[config.mk]
export PLATFORM = ihp-sg13g2
export DESIGN_NAME = pad_es_lut_loader
export DESIGN_NICKNAME = d
export VERILOG_FILES = /design/src/rtl/pad_es_lut_loader.sv
export SDC_FILE = /design/constraint.sdc
export NUM_CORES = 2
export LEC_CHECK = 0
export BUFFER_PORTS_ARGS = -buffer_cell sg13g2_buf_2
export CAP_MARGIN = 5
export CORE_ASPECT_RATIO = 0.8
export CORE_MARGIN = 20
export CORE_UTILIZATION = 30
export CTS_CLUSTER_DIAMETER = 50
export DETAILED_ROUTE_END_ITERATION = 8
export PLACE_DENSITY = 0.43
export SLEW_MARGIN = 0
export SYNTH_ARGS = -nofsm -noshare
export SYNTH_HDL_FRONTEND = slang
export SYNTH_SLANG_ARGS = --single-unit
[constraint.sdc]
create_clock -name clock -period 4.1 [get_ports clock]
set_clock_uncertainty 0.1 [all_clocks]
set_input_delay 0.205 -clock clock [delete_from_list [all_inputs] [get_ports clock]]
set_output_delay 0.205 -clock clock [all_outputs]
set_load 0.005 [all_outputs]
[src/rtl/pad_es_lut_loader.sv]
// Writable GEM pad -> CSC eighth-strip table: a sequential host loader that range-checks and
// checksums each word, plus two registered read ports (1-cycle latency, read-first on collision).
module pad_es_lut_loader #(
    parameter int MXADRB    = 8,
    parameter int MXDATB    = 10,
    parameter int ROMLENGTH = 192,
    parameter int MAXES     = 895
) (
    input  logic              clock,
    input  logic              reset_n,
    input  logic              load_start,
    input  logic              wr_valid,
    input  logic [MXDATB-1:0] wr_data,
    output logic              wr_ready,
    input  logic [MXADRB-1:0] adr0,
    input  logic [MXADRB-1:0] adr1,
    output logic [MXDATB-1:0] rd0,
    output logic [MXDATB-1:0] rd1,
    output logic              lut_valid,
    output logic              load_busy,
    output logic              load_error,
    output logic [MXADRB-1:0] load_count,
    output logic [15:0]       checksum
);

    typedef enum logic [1:0] {
        S_IDLE  = 2'd0,
        S_LOAD  = 2'd1,
        S_READY = 2'd2
    } state_t;

    localparam logic [MXADRB-1:0] ROM_LEN  = MXADRB'(ROMLENGTH);
    localparam logic [MXADRB-1:0] LAST_ADR = MXADRB'(ROMLENGTH - 1);
    localparam logic [MXDATB-1:0] MAX_VAL  = MXDATB'(MAXES);

    state_t              state_q, state_d;
    logic [MXADRB-1:0]   load_count_q, load_count_d;
    logic [15:0]         checksum_q, checksum_d;
    logic                load_error_q, load_error_d;
    logic [MXDATB-1:0]   rd0_q, rd0_d;
    logic [MXDATB-1:0]   rd1_q, rd1_d;
    logic                transfer;

    logic [MXDATB-1:0]   mem [ROMLENGTH];

    // A restart pulse takes priority, so a word offered in the same cycle is dropped.
    assign transfer = (state_q == S_LOAD) && wr_valid && !load_start;

    always_comb begin
        state_d      = state_q;
        load_count_d = load_count_q;
        checksum_d   = checksum_q;
        load_error_d = load_error_q;
        if (load_start) begin
            state_d      = S_LOAD;
            load_count_d = '0;
            checksum_d   = '0;
            load_error_d = 1'b0;
        end else if (transfer) begin
            load_count_d = load_count_q + 1'b1;
            checksum_d   = checksum_q + 16'(wr_data);
            if (wr_data > MAX_VAL) begin
                load_error_d = 1'b1;
            end
            if (load_count_q == LAST_ADR) begin
                state_d = S_READY;
            end
        end
    end

    always_comb begin
        rd0_d = '0;
        rd1_d = '0;
        if (adr0 < ROM_LEN) begin
            rd0_d = mem[adr0];
        end
        if (adr1 < ROM_LEN) begin
            rd1_d = mem[adr1];
        end
    end

    always_ff @(posedge clock or negedge reset_n) begin
        if (!reset_n) begin
            state_q      <= S_IDLE;
            load_count_q <= '0;
            checksum_q   <= '0;
            load_error_q <= 1'b0;
            rd0_q        <= '0;
            rd1_q        <= '0;
        end else begin
            state_q      <= state_d;
            load_count_q <= load_count_d;
            checksum_q   <= checksum_d;
            load_error_q <= load_error_d;
            rd0_q        <= rd0_d;
            rd1_q        <= rd1_d;
        end
    end

    // Table storage survives reset; lut_valid is what tells consumers to trust it.
    always_ff @(posedge clock) begin
        if (transfer) begin
            mem[load_count_q] <= wr_data;
        end
    end

    assign wr_ready   = (state_q == S_LOAD);
    assign load_busy  = (state_q == S_LOAD);
    assign lut_valid  = (state_q == S_READY);
    assign load_error = load_error_q;
    assign load_count = load_count_q;
    assign checksum   = checksum_q;
    assign rd0        = rd0_q;
    assign rd1        = rd1_q;

endmodule

# ---- Word-level counts from Yosys, hierarchy flattened
# Memories as Yosys holds them, arrays and structs flattened.
# Index checks and enable logic that the tools add are counted.
dict set report totals {
  regBits 47
  mem_bits_rw 1920
  input_bits 30
  out_inout_bits 48
  wordCells 37
  memories 1
}
dict set report classes {
  n_addsub 2
  order_cmp 3
  n_eq_ne 3
  muxes 14
  n_reduce_logical 8
}
# memory words word_bits rd rd_ports_with_merged_regs wr line_no
set mem_list {}
lappend mem_list {mem 192 10 2 0 1 44} ;# logic [MXDATB-1:0] mem [ROMLENGTH];
# cell n
set ops {}
lappend ops {{$mux 16} 2}
lappend ops {{$mux 10} 2}
lappend ops {{$add 16x10->16} 1}
lappend ops {{$lt 8x8->1 const B} 2}
lappend ops {{$mux 8} 2}
lappend ops {{$gt 10x10->1 const B} 1}
lappend ops {{$add 8x1->8 const B} 1}
lappend ops {{$eq 8x8->1 const B} 1}
lappend ops {{$mux 2} 3}
lappend ops {{$reduce_bool 2->1} 3}
lappend ops {{$mux 1} 5}
lappend ops {{$reduce_and 2->1} 2}
lappend ops {{$eq 2x1->1 const B} 1}
lappend ops {{$eq 2x2->1 const B} 1}
lappend ops {{$logic_and 1x1->1} 2}
lappend ops {{$logic_not 1->1} 1}

# ---- Logic depth before layout (Yosys ltp)
dict set report depth {
  depth_word 5
  mapped_depth 12
}

# ---- Least setup slack after synthesis
# OpenSTA, ideal clock, no wires.
dict set report synth_timing {
  kind {input port to flip-flop}
  startpoint {in adr1[2]}
  endpoint {reg rd1_q[9], in the netlist rd1[9]}
  arrival_ps 1568
  slack_ps 2311
  path_stages 9
  cell_sequence {buf_2 buf_4 buf_4 buf_2 mux4_1 mux4_1 mux4_1 a221oi_1 inv_1}
}
dict set report synth_via {
  elab_chain_len 2
}
# item line_no
set synth_rtl {}
lappend synth_rtl {{start, declared} 16} ;# input logic [MXADRB-1:0] adr1,
lappend synth_rtl {{$mem_v2 192x10 or $lt 8x8->1 (tied branches)} --}
lappend synth_rtl {{$mux 10 (*)} 77} ;# if (adr1 < ROM_LEN) begin
lappend synth_rtl {{via rd1_d[9]} 41} ;# logic [MXDATB-1:0] rd1_q, rd1_d;
lappend synth_rtl {{end signal, assigned} 96} ;# rd1_q <= rd1_d;
lappend synth_rtl {{end, declared} 41}
# Mark *: on every way through the listed nets, which the timed path passes. The rest lies on a longest branch.
# A chain may end at the register's enable or synchronous reset.

# ---- Worst setup path after layout
dict set report layout_timing {
  startpoint {reg state_q[0]}
  endpoint {mem mem[84][0]}
}
dict set report layout_via {
  elab_chain_len 5
}
# item line_no
set layout_rtl {}
lappend layout_rtl {{start, declared} 36} ;# state_t state_q, state_d;
lappend layout_rtl {{start signal, assigned} 91} ;# state_q <= state_d;
lappend layout_rtl {{$eq 2x1->1} 47} ;# assign transfer = (state_q == S_LOAD) && wr_valid && !load_start;
lappend layout_rtl {{$logic_and 1x1->1 (2 in a row)} 47}
lappend layout_rtl {{$mux 1} 102} ;# if (transfer) begin
lappend layout_rtl {{$mux 1 (implied by the code)} 103} ;# mem[load_count_q] <= wr_data;
lappend layout_rtl {{end, declared} 44}
# No other way between the ends.

==> flow_summary.yaml <==
yosys:
  syn_area_um2: 193100
  synth-seq-cells: 1967
  ys_seq_area_frac: 0.4990
  synth_flop_cell: "dfrbpq_1"
  netlist-cell-type-count: 38
  syn_inst: 7897
  synth_most_common_cell: "dfrbpq_1"
  yosys-top-cells-count: "dfrbpq_1, nand2_1, mux4_1"
  synth_area_per_cell_um2: 24.45
  synth_area_leaders: "dfrbpq_1, mux4_1, mux2_1"
  synth_top_area_frac: 0.4990
  yosys.area.top_type: "dfrbpq_1"
  ys_warn_count: 1
timing:
  final-setup-viol-count: 0
  fmax_mhz: 336.3
  hold_viol: 0
  period_needed_ns: 2.973
  max-slew-margin-rel: 0.6011
  setup_tns_ns: 0
  finalCritPeriodShare: 0.7252
  rsz0062_at_grt: "false"
  slew_viol_final: 0
  tightest_slew_ns: 1.000
  drv_fanout: 6
clocking:
  cts_sinks: 1967
  path_clk_slew_ns: 0.02
  numCtsBuffers: 440
  htree_num_levels: 6
  worst_skew_pair.late_latency_ns: 0.52
  cts_buffer_depth: 4
  cts_tree: "built"
  cts_root_buf: "buf_16"
  cts_setup_buffers: 0
layout:
  multi_input_area_um2: 85500
  fill_cells: 39059
  layout.nets: 10672
  post-route-util: 0.3618
  area_growth_pct: 20.01
  drive_gt1_frac: 0.08130
  regArea_um2: 96360
critical_path:
  r2r_slack_ns: 1.13
  rr_endpoint: "mem[84][0]"
  crit_type: "reg2reg"
  worst_path_most_repeated_cell: "buf_1"
  slowest_delay_ns: 0.65
  critPathCapture: "mem[84][0]"
  path_max_fanout: 8
  cp_data_required_time_ns: 4.38
  r2r-start: "state_q[0]"
  slowest_stage: "nand3_1"
  crit_start: "state_q[0]"
  start_kind: "flop"
  worstPathCellList: "nor2b_2, nand2_2, nor2_2, buf_1, buf_1, buf_1, buf_1, nand3_1, buf_4, mux2_1"
  endpoint_kind: "flop"
  cp.arrival_ns: 3.25
  ff2ff_path_depth: 10
floorplanning:
  rows: 189
  die_area_um2: 709900
  die_w_um: 937.0
  coreArea_um2: 640600
  fp.dieH_um: 757.6
  initial_utilization: 0.3014
  tap-cell-count: 0
  io_pins: 78
detailed_routing:
  drtPass1Iterations: 4
  route.metal3.wl_mm: 279.8
  wl_metal2_mm: 255.0
  wire_per_inst_um: 49.88
  drt-initial-drc-count: 3549
  remaining_drc_errors: 0
  ant_nets: 0
  wl_mm: 545.9
  dr_total_vias: 71163
  dr_wl_metal4_mm: 10.09
  via_per_inst: 6.502
status:
  violations: "fanout limit"
  status: "finished with violations"
pwr:
  power_density_nw_per_um2: 239.7
  leakagePower_uw: 27.06
  ir_drop_v: 0.008599
global_routing:
  grt_max_degree: 17
  grt_overflow: 0
  grt_pass1_vias: 75749
  grt_usage: 0.09549
  grt_pass1_wl_mm: 740.7
  antenna_found_initial: 15
place:
  dpl.hpwl_mm: 429.8
  port_buffers: 77
  globalplace.congestion: 0.4777
hold_path:
  hold_path_class: "reg2reg"
run:
  cap_viol_max_count: 0
flip-flops by register name, indices dropped and copies added, names as in the netlist:
register and count:
load_count 8, load_error 1, rd0 10, checksum 16, rd1 10, state_q 2, mem 1920
cell usage in the layout, fill, tap and decap left out, types with 75 or more instances in the layout:
cell	count
buf_1	1162
nand2_1	1290
o21ai_1	1162
inv_1	96
buf_2	170
mux2_1	865
tiehi	1920
mux4_1	1217
dfrbpq_1	1967
buf_16	482
buf_8	75
inv_2	78
timing repair:
action / CTS / global route
hold buffers: 22 / 0
gates resized for setup: 0 / 0
hold endpoints to repair: 98 / 0
critical path, delay by kind of cell, from the launching register on:
kind	cells	cell delay, ns
DFF	1	0.19
and+or+nand+nor	4	1.25
muxes	1	0.15
buffers and inverters	5	1.12
through the flow:
stage,instances,power (µW),setup WS (ns),cell area [µm²],hold slack (ns)
floorplan,9816,28660,2.311,207000,0.1716
global placement,10178,29350,1.049,206600,0.1802
detailed placement,10178,29360,1.056,206600,0.1875
CTS,10935,55620,1.130,231700,0.01506
global route,10936,56670,0.9220,231700,0.05171
finish,10944,55550,1.127,231700,0.1912
how the worst min path moves through the flow:
stage                start           to  slack [ns]  depth (start not counted)
2_1_floorplan  mem[180][1]  mem[180][1]        0.17                          2
3_3_place_gp   mem[150][1]  mem[150][1]        0.18                          2
3_5_place_dp   mem[122][6]  mem[122][6]        0.19                          2
4_1_cts            adr1[5]       rd1[5]        0.02                          4
5_1_grt         wr_data[1]  mem[191][1]        0.05                          3
6_report       mem[117][4]  mem[117][4]        0.19                          2
area by class of cell:
class / instances / area share
inverter: 27 / 0.0006655
tie: 1920 / 0.06013
antenna: 9 / 0.0002114
timing repair buffer: 1392 / 0.04745
multi-input combinational: 4894 / 0.3689
clock buffer: 545 / 0.1008
sequential: 1967 / 0.4158
clock inverter: 190 / 0.006052
layer usage:
layer   part of all wire  vias up  global-route usage
Metal4             0.018       20            0.001721
Metal2              0.47    34242              0.2008
Metal1                 -    36022                   -
Metal5            0.0019        -           0.0006607
Metal3              0.51      879              0.1797
cells by family after synthesis:
group | synth area share
buffers and inverters | 0.05818
AO/OA/AOI/OAI | 0.05937
flip-flops | 0.4990
multiplexers | 0.3214
AND/OR/NAND/NOR | 0.06040
XOR/XNOR | 0.001579
other | 0.00003758
power breakdown:
group          internal (µW)  switching, µW
Clock                  18400           7960
Sequential             26200           86.8
Combinational           1520           1370
Total                  46100           9420
(Power assumes the default switching activity.)
